File: config.mk
export PLATFORM = ihp-sg13g2
export DESIGN_NAME = ctrl_transfer_unit_flat
export DESIGN_NICKNAME = d
export VERILOG_FILES = /design/src/rtl/ctu_pkg.sv /design/src/rtl/ctrl_transfer_unit_if.sv /design/src/rtl/ctu_boot_seq.sv /design/src/rtl/ctrl_transfer_unit.sv /design/src/flat_wrapper.sv
export SDC_FILE = /design/constraint.sdc
export NUM_CORES = 1
export LEC_CHECK = 0
export BUFFER_PORTS_ARGS = -buffer_cell sg13g2_buf_2
export CAP_MARGIN = 40
export CORE_AREA = 20 20 83 86
export DETAILED_ROUTE_END_ITERATION = 12
export DIE_AREA = 0 0 103 106
export GPL_ROUTABILITY_DRIVEN = 0
export PLACE_DENSITY_LB_ADDON = 0.15
export SLEW_MARGIN = 20
export SYNTH_ARGS = -nofsm -noshare
export SYNTH_HDL_FRONTEND = slang
export SYNTH_SLANG_ARGS = --single-unit
export TNS_END_PERCENT = 5
File: constraint.sdc
create_clock -name clk -period 1.1 [get_ports clk]
set_input_delay 0.055 -clock clk [delete_from_list [all_inputs] [get_ports clk]]
set_output_delay 0.055 -clock clk [all_outputs]
set_load 0.02 [all_outputs]
File: src/rtl/ctu_pkg.sv
// Shared types and constants for the control-transfer unit.
package ctu_pkg;

    // nPC source select encodings
    typedef enum logic [1:0] {
        NPC_SEQ = 2'b00,
        NPC_TAG = 2'b01,
        NPC_ALU = 2'b10
    } npc_sel_e;

    typedef enum logic [1:0] {
        BOOT,
        RUN,
        SHADOW
    } ctu_state_e;

    // Flush vector bit positions
    localparam int unsigned FL_IFID = 0;
    localparam int unsigned FL_IDEX = 1;

    // Annul fires for an untaken conditional branch or a branch-always, with a set.
    function automatic logic annul_cond(input logic b, input logic ba, input logic bi,
                                        input logic a_bit);
        return (b & ~bi & a_bit) | (ba & a_bit);
    endfunction

endpackage

File: src/rtl/ctrl_transfer_unit_if.sv
// Pipeline-side bus of the control-transfer unit.
// Optional macro CTU_PERF_EN adds the CNT_REDIR / CNT_ANNUL counter signals.
interface ctrl_transfer_unit_if #(
    parameter int unsigned NSTAGES = 4,
    parameter int unsigned CW      = 32
);
    logic               STALL;
    logic               B;
    logic               BA;
    logic               BI;
    logic               CALL;
    logic               a_bit;
    logic               J;
    logic               J_L;
    logic [1:0]         nPC_sel;
    logic [NSTAGES-1:0] FLUSH;
    logic               PC_RST;

    if (CW == 0) begin : g_cw_chk
        $error("CW must be at least 1");
    end

`ifdef CTU_PERF_EN
    logic [CW-1:0] CNT_REDIR;
    logic [CW-1:0] CNT_ANNUL;

    modport master (
        output STALL, B, BA, BI, CALL, a_bit, J, J_L,
        input  nPC_sel, FLUSH, PC_RST, CNT_REDIR, CNT_ANNUL
    );
    modport slave (
        input  STALL, B, BA, BI, CALL, a_bit, J, J_L,
        output nPC_sel, FLUSH, PC_RST, CNT_REDIR, CNT_ANNUL
    );
`else
    modport master (
        output STALL, B, BA, BI, CALL, a_bit, J, J_L,
        input  nPC_sel, FLUSH, PC_RST
    );
    modport slave (
        input  STALL, B, BA, BI, CALL, a_bit, J, J_L,
        output nPC_sel, FLUSH, PC_RST
    );
`endif

endinterface

File: src/rtl/ctu_boot_seq.sv
// Post-reset boot sequencer: counts boot cycles and drives the PC reset strobe.
module ctu_boot_seq #(
    parameter int unsigned RST_CYCLES = 2
) (
    input  logic clk,
    input  logic R_n,
    input  logic in_boot,
    output logic boot_done,
    output logic pc_rst
);

    localparam int unsigned CntW = (RST_CYCLES > 1) ? $clog2(RST_CYCLES) : 1;
    localparam logic [CntW-1:0] Last = CntW'(RST_CYCLES - 1);

    logic [CntW-1:0] cnt_q;

    // Count boot cycles; stops once the last boot cycle is reached
    always_ff @(posedge clk or negedge R_n) begin
        if (!R_n) begin
            cnt_q <= '0;
        end else if (in_boot && !boot_done) begin
            cnt_q <= cnt_q + CntW'(1);
        end
    end

    // Done on the final boot cycle so the FSM leaves BOOT on that edge
    always_comb begin
        boot_done = in_boot && (cnt_q == Last);
        pc_rst    = in_boot;
    end

endmodule

File: src/rtl/ctrl_transfer_unit.sv
// Control-transfer unit: nPC select, flush vector and PC reset for the in-order pipeline,
// with boot sequencing and delay-slot annulment. Optional macro CTU_PERF_EN adds
// saturating redirect/annul event counters.
module ctrl_transfer_unit
    import ctu_pkg::*;
#(
    parameter int unsigned NSTAGES    = 4,
    parameter int unsigned RST_CYCLES = 2,
    parameter int unsigned CW         = 32
) (
    input  logic                 clk,
    input  logic                 R_n,
    ctrl_transfer_unit_if.slave  bus
);

    if (NSTAGES < 2) begin : g_nst_chk
        $error("NSTAGES must be at least 2");
    end
    if (RST_CYCLES < 1) begin : g_rst_chk
        $error("RST_CYCLES must be at least 1");
    end
    if (CW < 1) begin : g_cw_chk
        $error("CW must be at least 1");
    end

    ctu_state_e         state_q, state_d;
    npc_sel_e           sel;
    logic [NSTAGES-1:0] flush;
    logic               annul_issue;
    logic               boot_done;
    logic               pc_rst;

    ctu_boot_seq #(
        .RST_CYCLES (RST_CYCLES)
    ) u_boot_seq (
        .clk       (clk),
        .R_n       (R_n),
        .in_boot   (state_q == BOOT),
        .boot_done (boot_done),
        .pc_rst    (pc_rst)
    );

    // State register; reset discards any pending annul and restarts boot
    always_ff @(posedge clk or negedge R_n) begin
        if (!R_n) begin
            state_q <= BOOT;
        end else begin
            state_q <= state_d;
        end
    end

    // Next state and outputs; EX jumps are older than ID branches and win
    always_comb begin
        state_d     = state_q;
        sel         = NPC_SEQ;
        flush       = '0;
        annul_issue = 1'b0;
        unique case (state_q)
            BOOT: begin
                flush = '1;
                if (boot_done) state_d = RUN;
            end
            RUN: begin
                if (!bus.STALL) begin
                    if (bus.J || bus.J_L) begin
                        sel            = NPC_ALU;
                        flush[FL_IFID] = 1'b1;
                    end else begin
                        if (bus.BI || bus.CALL) sel = NPC_TAG;
                        if (annul_cond(bus.B, bus.BA, bus.BI, bus.a_bit)) state_d = SHADOW;
                    end
                end
            end
            SHADOW: begin
                // Annulled delay slot sits in ID: squash it, ignore its ID events
                if (!bus.STALL) begin
                    flush[FL_IDEX] = 1'b1;
                    annul_issue    = 1'b1;
                    state_d        = RUN;
                    if (bus.J || bus.J_L) begin
                        sel            = NPC_ALU;
                        flush[FL_IFID] = 1'b1;
                    end
                end
            end
            default: state_d = BOOT;
        endcase
    end

    assign bus.nPC_sel = sel;
    assign bus.FLUSH   = flush;
    assign bus.PC_RST  = pc_rst;

`ifdef CTU_PERF_EN
    logic [CW-1:0] cnt_redir_q;
    logic [CW-1:0] cnt_annul_q;

    // Saturating event counters, cleared only by reset
    always_ff @(posedge clk or negedge R_n) begin
        if (!R_n) begin
            cnt_redir_q <= '0;
            cnt_annul_q <= '0;
        end else begin
            if ((sel != NPC_SEQ) && (cnt_redir_q != '1)) cnt_redir_q <= cnt_redir_q + CW'(1);
            if (annul_issue && (cnt_annul_q != '1))      cnt_annul_q <= cnt_annul_q + CW'(1);
        end
    end

    assign bus.CNT_REDIR = cnt_redir_q;
    assign bus.CNT_ANNUL = cnt_annul_q;
`endif

endmodule

File: src/flat_wrapper.sv
// flat-port wrapper written by rule: the top's interface ports become plain ports
module ctrl_transfer_unit_flat import ctu_pkg::*;
#(
    parameter int unsigned NSTAGES    = 4,
    parameter int unsigned RST_CYCLES = 2,
    parameter int unsigned CW         = 32
)
  (clk, R_n, bus_STALL, bus_B, bus_BA, bus_BI, bus_CALL, bus_a_bit, bus_J, bus_J_L, bus_nPC_sel, bus_FLUSH, bus_PC_RST);
  ctrl_transfer_unit_if #(.NSTAGES(NSTAGES), .CW(CW)) bus_i ();
  input  logic clk;
  input  logic R_n;
  input wire logic [$bits(bus_i.STALL)-1:0] bus_STALL;
  input wire logic [$bits(bus_i.B)-1:0] bus_B;
  input wire logic [$bits(bus_i.BA)-1:0] bus_BA;
  input wire logic [$bits(bus_i.BI)-1:0] bus_BI;
  input wire logic [$bits(bus_i.CALL)-1:0] bus_CALL;
  input wire logic [$bits(bus_i.a_bit)-1:0] bus_a_bit;
  input wire logic [$bits(bus_i.J)-1:0] bus_J;
  input wire logic [$bits(bus_i.J_L)-1:0] bus_J_L;
  output wire logic [$bits(bus_i.nPC_sel)-1:0] bus_nPC_sel;
  output wire logic [$bits(bus_i.FLUSH)-1:0] bus_FLUSH;
  output wire logic [$bits(bus_i.PC_RST)-1:0] bus_PC_RST;
  assign bus_i.STALL = bus_STALL;
  assign bus_i.B = bus_B;
  assign bus_i.BA = bus_BA;
  assign bus_i.BI = bus_BI;
  assign bus_i.CALL = bus_CALL;
  assign bus_i.a_bit = bus_a_bit;
  assign bus_i.J = bus_J;
  assign bus_i.J_L = bus_J_L;
  assign bus_nPC_sel = bus_i.nPC_sel;
  assign bus_FLUSH = bus_i.FLUSH;
  assign bus_PC_RST = bus_i.PC_RST;
  ctrl_transfer_unit #(.NSTAGES(NSTAGES), .RST_CYCLES(RST_CYCLES), .CW(CW)) u_core (.clk(clk), .R_n(R_n), .bus(bus_i));
endmodule
==> metrics.cfg, run 1 <==
[cts]
num_cts_buffers=3
cts_setup_buffers=0
root_buffer=sg13g2_buf_2
cts.hold.buffers_added=0
h-tree-depth=1
clkSinkCount=3
clk-insertion-delay-late_ps=130
number_of_gates_given_a_new_drive_strength_after_cts=0
tritoncts=built
cts.reportedPaths.clkPinSlew_ps=30
ctsLongestPathBuffers=2

[floorplanning]
coreArea_sq_um=3770
tapcell.inserted=0
fp.dieH_um=106
initial_core_util_pct=10.1
fp-row-count=16
fp.dieArea_sq_um=10900
boundaryPins=17
die_width_um=103

[synth]
synth_largest_type_area_fraction_pct=38.6
postSynth.topFlopCell=sg13g2_dfrbpq_1
postSynthCellCount=27
synth_area_leaders=sg13g2_dfrbpq_1 (39%), sg13g2_nor2_2 (8.6%), sg13g2_o21ai_1 (4.8%), sg13g2_or2_1 (4.8%), sg13g2_inv_1 (4.3%)
synth_compound_area_share_pct=18.1
post-synth-top-area-cell=sg13g2_dfrbpq_1
mapped_cell_area_sq_um=381
seq_cells_post_synth=3
synthesis.area_per_instance_sq_um=14.1
post_syn_nets=37
synthXorXnorAreaFrac_pct=3.81
largest_family_of_logic_cells_by_synthesized_area=simple AND/OR/NAND/NOR gates
synth_cell_types=17
synthesis.yosys.warnings=1
sequential_cell_area_fraction_in_the_yosys_report_pct=38.6
synth_simple_gate_area_share_pct=31.4
yosys-mux-area-fraction_pct=0

[timing]
finalCriticalPeriod_ps=826
slew-limit-headroom_pct=94.2
drv_fanout=0
setup_viol=0
final_min_period_over_clock_period_pct=75.0
slew_viols_final=0
timing.setup.tns_ps=0
tightestPinTransition_ps=144
hold_violations_final=0
fin_worst_hold_slack_ps=105
rsz0062_at_grt=no
maxClockFrequency_mhz=1210
worst_clock_skew_ps=1.30

[power]
seqPwrFrac_pct=50.7
net-switching-power_mw=0.0635
peakVddDrop_uv=1440
power.share.switching_pct=22.3
power.share.clock_pct=30.6
power.density_cell_area_nw_per_um2=524
comb_power_share_pct=18.7
cell_internal_pwr_mw=0.221
p_leak_nw=202
design_power_total_mw=0.285

[critical_path]
timing.reg2reg.worst_path_depth=3
worstPathRequired_ps=1040
worst_setup_path_start_kind=flip-flop
worstSetupPathType=flip-flop to output port
end_kind=output port
crit_path_max_fanout=7
cp.arrival_ps=770

[layout]
stdcell_area_sq_um=544
area_growth_syn_to_fin_pct=42.9
layoutNonFillerInstCount=45
layout_common_cells=sg13g2_buf_2 (19), sg13g2_inv_1 (4), sg13g2_nor2_2 (3), sg13g2_dfrbpq_1 (3)
final_common_cell=sg13g2_buf_2
fill_cells=293
antenna-diode-count=0
share_of_final_layout_standard_cells_stronger_than_drive_strength_1_pct=55.6
finish.net_count=56

[global_routing]
gr-usage-all-layers_pct=1.45
grt-ovfl-total=0
grt_first_pass_wirelength_mm=1.59
grt_start_max_net_pins=8
number_of_global_route_vias_before_repair=220
antenna_found_initial=0

[job]
cap_viol_max_count=0

[worst_hold_path]
min_path_type=input pin to asynchronous set/reset pin

[place]
post_dp_cell_area_sq_um=512
place.port_buffers=16
numPlacedInstances=41

[drt]
drcViolationCount=0
vias_per_inst=4.64
wirelength_mm=1.08
first_iter_violations=7
pre_antenna_drt_iters=2
postRouteAntennaNets=0
wl_per_cell_um=23.9
route.vias.total=209

[outcome]
run_status=finished, final reports clean

-- final timing paths --
| path | from | to | slack [ps] |
|---|---|---|---|
| worst max register to register | u_core.state_q[0] | u_core.state_q[1] | 410 |
| worst min register to register | u_core.u_boot_seq.cnt_q | u_core.u_boot_seq.cnt_q | 310 |
| worst min-delay path | R_n | u_core.u_boot_seq.cnt_q | 100 |
| min in group clk | bus_BA | u_core.state_q[0] | 180 |
| worst max-delay path | u_core.state_q[1] | bus_FLUSH[0] | 270 |
| max in group asynchronous | R_n | u_core.state_q[1] | 970 |
-- cell families (layout without fill, tap and decap cells) --
kind of cell              after synthesis  count (layout)
AOI/OAI and AO/OA                       6               6
xor gates and xnor gates                1               1
buffers and inverters                   5              23
DFF                                     3               3
and+or+nand+nor                        12              12
-- stage by stage --
step                util, %  setup WS (ps)
global route           14.4            201
floorplan                 -            402
detailed placement     13.6            400
finish                 14.4            274
CTS                    14.4            259
global placement       13.6            387
-- power groups by stage --
stage	clock [mW]	combinational, mW	sequential [mW]
floorplan	0	0.0269	0.145
global placement	0	0.0552	0.146
detailed placement	0	0.0545	0.146
CTS	0.0899	0.0547	0.145
global route	0.0956	0.0583	0.145
finish	0.0873	0.0533	0.145
-- layout make-up --
type,count,area [sq um],area share (%)
Timing Repair Buffer,16,145,26.7
Clock buffer,3,27.2,5.00
Sequential cell,3,147,27.0
Multi-Input combinational cell,19,203,37.3
Inverter,3,16.3,3.00
Clock inverter,1,5.44,1.00
-- worst max-delay path, cell delays in order (launching register included) --
cell	delay, ps
sg13g2_dfrbpq_1	260
sg13g2_xnor2_1	130
sg13g2_nor3_2	50
sg13g2_or2_1	100
sg13g2_buf_2	100
-- metal layers --
layer   GRT usage, %  routed length (um)  vias up
Metal1             -                   -      128
Metal3          1.32                 248        0
Metal4             0                   0        0
Metal5             0                   0        -
Metal2          5.10                 826       81
-- Yosys cell counts, types with 2 or more instances --
| master | instances |
|---|---|
| sg13g2_buf_1 | 2 |
| sg13g2_dfrbpq_1 | 3 |
| sg13g2_inv_1 | 3 |
| sg13g2_nor2_1 | 2 |
| sg13g2_nor2_2 | 3 |
| sg13g2_o21ai_1 | 2 |
| sg13g2_or2_1 | 2 |
-- sequential cells by signal, indices dropped and copies added (netlist names) --
register / count
u_core.u_boot_seq.cnt_q: 1
u_core.state_q: 2
Power figures use the tool's default switching activity.
==> inputs of run 2 (changes only) <==
- clock period: 1.1 -> 0.8 ns (I/O delays scaled with it)
==> run 2 against run 1 <==
Compared with the run above:
- clock skew is 1.3 ps higher
- wire length grew 1.0%
- worst hold slack got worse by 17 ps
- sequential share of layout area up 0.12 points
- highest routed layer is now Metal4
- critical endpoint unchanged
- non-clock buffer count increased by 1
==> metrics.cfg, run 2 (synthesized netlist as in run 1, its figures left out) <==
[cts]
h-tree-depth=1  ; unchanged
number_of_gates_given_a_new_drive_strength_after_cts=2  ; +2
cts.hold.buffers_added=0  ; unchanged
tritoncts=built
clkSinkCount=3  ; unchanged
cts_setup_buffers=0  ; unchanged
clk-insertion-delay-late_ps=140  ; about the same
cts.reportedPaths.clkPinSlew_ps=30  ; about the same
num_cts_buffers=3  ; unchanged
ctsLongestPathBuffers=2  ; unchanged
root_buffer=sg13g2_buf_2

[floorplanning]
initial_core_util_pct=10.1  ; unchanged
coreArea_sq_um=3770  ; unchanged
tapcell.inserted=0  ; unchanged
fp.dieArea_sq_um=10900  ; unchanged
boundaryPins=17  ; unchanged
die_width_um=103  ; unchanged
fp-row-count=16  ; unchanged
fp.dieH_um=106  ; unchanged

[critical_path]
cp_slowest_cell=sg13g2_dfrbpq_2
worstSetupPathType=flip-flop to output port
cp.arrival_ps=730  ; -40 ps
crit_path_max_incr_delay_ps=210  ; -50 ps
end_kind=output port
worstPathCellList=xnor2_1 -> nor3_2 -> or2_1 -> buf_2
critical_path.reg2reg.startpoint=u_core.state_q[0]
worst_setup_path_start_kind=flip-flop
critical_path.startpoint=u_core.state_q[1]
crit_path_max_fanout=7  ; unchanged
worstPathRequired_ps=760  ; -280 ps
crit_buf_inv=1  ; unchanged
worst_path_dominant_cell_family=flip-flops

[drt]
wirelength_mm=1.09  ; +1.0%
postRouteAntennaNets=0  ; unchanged
route.vias.total=215  ; +2.9%
pre_antenna_drt_iters=2  ; unchanged
wl_per_cell_um=23.6  ; -1.2%
vias_per_inst=4.67  ; +0.63%
first_iter_violations=16  ; +9
drcViolationCount=0  ; unchanged

[layout]
ff_latch_area_sq_um=151  ; +2.5%
fill_cells=294  ; +0.34%
largest_register_ffs=2  ; unchanged
antenna-diode-count=0  ; unchanged
area_growth_syn_to_fin_pct=45.7
multiInputGateArea_sq_um=203  ; unchanged
largestRegisters=u_core.state_q (2), u_core.u_boot_seq.cnt_q (1)
share_of_final_layout_standard_cells_stronger_than_drive_strength_1_pct=58.7  ; +3.1 points
final_common_cell=sg13g2_buf_2
layout_common_cells=sg13g2_buf_2 (19), sg13g2_inv_1 (4), sg13g2_nor2_2 (3)
layoutNonFillerInstCount=46  ; +2.2%
regMostFlops=u_core.state_q
finish.net_count=57  ; +1.8%

[place]
place.port_buffers=16  ; unchanged
numPlacedInstances=42  ; +2.4%
hpwlAfterDp_um=948

[global_routing]
grt_start_max_net_pins=8  ; unchanged
grt-ovfl-total=0  ; unchanged
grt_busiest_layer=Metal2
number_of_global_route_vias_before_repair=238  ; +8.2%
antenna_found_initial=0  ; unchanged
metal4_usage_pct=0  ; unchanged
grt_first_pass_wirelength_mm=1.63  ; +2.7%
gr-usage-all-layers_pct=1.53  ; +0.077 points
use_metal3_pct=1.48  ; +0.16 points
grtUsagemetal2_pct=5.24  ; +0.14 points

[power]
net-switching-power_mw=0.0931  ; +47%
power.share.switching_pct=23.3  ; +1.0 points
power.density_cell_area_nw_per_um2=721  ; +38%
seqPwrFrac_pct=50.0  ; -0.7 points
comb_power_share_pct=18.5  ; -0.2 points
cell_internal_pwr_mw=0.307  ; +39%
p_leak_nw=200  ; -0.86%
peakVddDrop_uv=1470  ; +2.4%
power.share.clock_pct=31.5  ; +0.9 points

[timing]
hold_violations_final=0  ; unchanged
final_min_period_over_clock_period_pct=95.6
worst_clock_skew_ps=2.60  ; +1.29 ps
fin_worst_hold_slack_ps=87.6  ; -17.0 ps
setup_viol=0  ; unchanged
maxClockFrequency_mhz=1310
slew_viols_final=0  ; unchanged
drv_fanout=0  ; unchanged
slew-limit-headroom_pct=94.7  ; +0.48 points
rsz0062_at_grt=yes
finalCriticalPeriod_ps=765
tightestPinTransition_ps=133  ; -12.0 ps

[worst_hold_path]
min_path_type=input pin to asynchronous set/reset pin

[outcome]
run_status=finished, final reports clean

[job]
cap_viol_max_count=0  ; unchanged

run 2: changes by cell type in the layout (fill, tap and decap cells not counted), sizes merged:
cell	change
buf	+1
run 2: area by class of cell:
type | instances | area share, %
flip-flops and latches | 3 | 27.1
inverters | 3 | 2.94
repair buffers | 17 | 27.5
clock inverters | 1 | 0.980
clock buffers | 3 | 4.90
multi-input cells | 19 | 36.6
run 2: final timing paths:
| check | endpoint | slack (ps) | depth (start not counted) |
|---|---|---|---|
| worst min-delay path | u_core.state_q[0] | 90 | 1 |
| worst max-delay path | bus_FLUSH[0] | 30 | 4 |
| worst max register to register | u_core.state_q[1] | 180 | 3 |
| max in group asynchronous | u_core.u_boot_seq.cnt_q | 690 | 1 |
| min in group clk | u_core.state_q[0] | 150 | 3 |
| worst min register to register | u_core.u_boot_seq.cnt_q | 320 | 1 |
run 2: through the flow:
step           utilization, %  instance area [sq um]  total power, mW  setup TNS [ps]  setup WS, ps
6_report                 14.7                    555            0.400               0          34.9
5_1_grt                  14.7                    555            0.422           -22.5         -12.1
4_1_cts                  14.7                    555            0.407               0          21.8
3_5_place_dp             13.8                    519            0.276               0           133
3_3_place_gp             13.8                    519            0.277               0          95.2
2_1_floorplan               -                    381            0.236               0           117
run 2: metal layers:
layer / up-vias / wire [um]
Metal4: 0 / 6
Metal1: 130 / -
Metal5: - / 0
Metal3: 2 / 269
Metal2: 83 / 810
run 2: power by group through the flow:
stage | clock (mW) | combinational (mW) | sequential, mW
finish | 0.126 | 0.0741 | 0.200
global route | 0.141 | 0.0813 | 0.200
CTS | 0.131 | 0.0760 | 0.200
detailed placement | 0 | 0.0755 | 0.200
global placement | 0 | 0.0770 | 0.200
floorplan | 0 | 0.0370 | 0.199
==> inputs of run 3 (changes only) <==
- GPL_TIMING_DRIVEN: default -> 0
==> run 3 against run 2 <==
Compared with the run above:
- combinational power grew 2%
- wire length grew 1.5%
- sequential cell count is the same
- maximum frequency grew 0.18%
- power grew 0.59%
- first-iteration DRC count shrank 50%
- non-clock buffer count grew 3
- die area is the same
- largest power group unchanged
- global-route usage is essentially flat
- via count grew 6.5%
- worst setup slack gained 1.4 ps
- design area grew 3.9%
- largest cell class unchanged
==> metrics.cfg, run 3 (synthesized netlist as in run 1, its figures left out) <==
[power]
net-switching-power_mw=0.0937  ; +0.68%
design_power_total_mw=0.402  ; +0.59%
cell_internal_pwr_mw=0.309  ; +0.56%
power.share.clock_pct=31.5  ; about the same
power.density_cell_area_nw_per_um2=698  ; -3.2%
seqPwrFrac_pct=49.7  ; -0.3 points
peakVddDrop_uv=3260  ; +120%
comb_power_share_pct=18.8  ; +0.3 points
p_leak_nw=199  ; -0.62%
power.share.switching_pct=23.3  ; about the same

[cts]
clk-insertion-delay-late_ps=140  ; about the same
tritoncts=built
ctsLongestPathBuffers=2  ; unchanged
clkSinkCount=3  ; unchanged
num_cts_buffers=3  ; unchanged
root_buffer=sg13g2_buf_2
h-tree-depth=1  ; unchanged
cts.reportedPaths.clkPinSlew_ps=30  ; about the same

[floorplanning]
tapcell.inserted=0  ; unchanged
boundaryPins=17  ; unchanged
fp.dieH_um=106  ; unchanged
coreArea_sq_um=3770  ; unchanged
fp.dieArea_sq_um=10900  ; unchanged
initial_core_util_pct=10.1  ; unchanged
fp-row-count=16  ; unchanged
die_width_um=103  ; unchanged

[global_routing]
number_of_global_route_vias_before_repair=232  ; -2.5%
grt-ovfl-total=0  ; unchanged
grt_first_pass_wirelength_mm=1.61  ; -1.8%
grt_start_max_net_pins=8  ; unchanged
gr-usage-all-layers_pct=1.51  ; -0.019 points
antenna_found_initial=0  ; unchanged

[layout]
finish.net_count=60  ; +5.3%
area_growth_syn_to_fin_pct=51.4
ff_latch_area_sq_um=151  ; unchanged
final_common_cell=sg13g2_buf_2
multiInputGateArea_sq_um=203  ; unchanged
layout_common_cells=sg13g2_buf_2 (19), sg13g2_inv_1 (4), sg13g2_buf_1 (4)
share_of_final_layout_standard_cells_stronger_than_drive_strength_1_pct=55.1  ; -3.6 points
largest_register_ffs=2  ; unchanged
antenna-diode-count=0  ; unchanged
largestRegisters=u_core.state_q (2), u_core.u_boot_seq.cnt_q (1)
fill_cells=295  ; +0.34%
regMostFlops=u_core.state_q

[critical_path]
worstPathCellList=xnor2_1 -> nor3_2 -> or2_1 -> buf_2
crit_path_max_incr_delay_ps=210  ; about the same
cp.arrival_ps=720  ; about the same
end_kind=output port
worstPathRequired_ps=760  ; about the same
crit_path_max_fanout=7  ; unchanged
worst_setup_path_start_kind=flip-flop
r2r_slack_ps=140  ; -40 ps
worstSetupPathType=flip-flop to output port
worst_path_dominant_cell_family=flip-flops
cp_slowest_cell=sg13g2_dfrbpq_2
crit_buf_inv=1  ; unchanged

[timing]
finalCriticalPeriod_ps=764  ; -1.35 ps
maxClockFrequency_mhz=1310  ; +0.18%
worst_clock_skew_ps=1.95  ; -0.648 ps
tightestPinTransition_ps=121  ; -11.6 ps
rsz0062_at_grt=yes
final_min_period_over_clock_period_pct=95.5  ; -0.17 points
fin_worst_hold_slack_ps=85.9  ; -1.68 ps
setup_viol=0  ; unchanged
drv_fanout=0  ; unchanged
slew-limit-headroom_pct=95.2  ; +0.46 points
hold_violations_final=0  ; unchanged
slew_viols_final=0  ; unchanged

[drt]
first_iter_violations=8  ; -8
pre_antenna_drt_iters=4  ; +2
drcViolationCount=0  ; unchanged
wirelength_mm=1.10  ; +1.5%
wl_per_cell_um=22.5  ; -4.7%
route.vias.total=229  ; +6.5%
vias_per_inst=4.67  ; about the same
postRouteAntennaNets=0  ; unchanged

[place]
place.port_buffers=16  ; unchanged
hpwlAfterDp_um=952  ; +0.42%

[outcome]
run_status=finished, final reports clean

[worst_hold_path]
min_path_type=input pin to asynchronous set/reset pin

[job]
cap_viol_max_count=0  ; unchanged

-- run 3: cell types whose count changed in the layout (fill, tap and decap cells not counted) --
cell	change
sg13g2_buf_1	+3
-- run 3: layer usage --
layer   wire length (um)  global-route usage (%)  part of all wire, %
Metal3               332                    1.84                   30
Metal2               770                    4.64                   70
Metal4                 0                       0                    0
Metal5                 0                       0                    0
-- run 3: power by group through the flow --
| stage | sequential (mW) | clock [mW] | combinational, mW |
|---|---|---|---|
| after floorplan | 0.199 | 0 | 0.0370 |
| after global placement | 0.201 | 0 | 0.0776 |
| after detailed placement | 0.200 | 0 | 0.0762 |
| after CTS | 0.200 | 0.134 | 0.0765 |
| after global routing | 0.200 | 0.146 | 0.0832 |
| final | 0.200 | 0.127 | 0.0757 |
-- run 3: final cells by class --
class,count,area share [%]
plain buffers,2,2.52
clock buffers,3,4.72
clock inverters,1,0.943
inverters,3,2.83
multi-input cells,19,35.2
flip-flops and latches,3,26.1
repair buffers,18,27.7
-- run 3: worst paths after layout --
| kind | endpoint | cells after the start | start |
|---|---|---|---|
| setup / recovery | bus_FLUSH[0] | 4 | u_core.state_q[1] |
| hold / removal | u_core.state_q[1] | 1 | R_n |
| setup reg to reg | u_core.state_q[0] | 4 | u_core.state_q[0] |
| hold reg to reg | u_core.u_boot_seq.cnt_q | 1 | u_core.u_boot_seq.cnt_q |
| max in group asynchronous | u_core.state_q[0] | 1 | R_n |
| min in group clk | u_core.state_q[0] | 3 | bus_STALL |
-- run 3: timing repair --
item | CTS | global route
hold buffers | 0 | 0
endpoints found under the setup margin | 2 | 1
hold endpoints to repair | 0 | 0
setup buffers | 0 | 2
gates resized for setup | 2 | 0
-- run 3: through the flow --
stage          setup TNS, ps  area (sq um)  util, %  setup slack, ps  std cells
6_report                   0           577     15.3             36.2         49
5_1_grt                -18.7           577     15.3            -18.7         49
4_1_cts                    0           562     14.9             10.3         47
3_5_place_dp               0           526     13.9             84.3         43
3_3_place_gp               0           526     13.9             77.2         43
2_1_floorplan              0           381        -              117         27
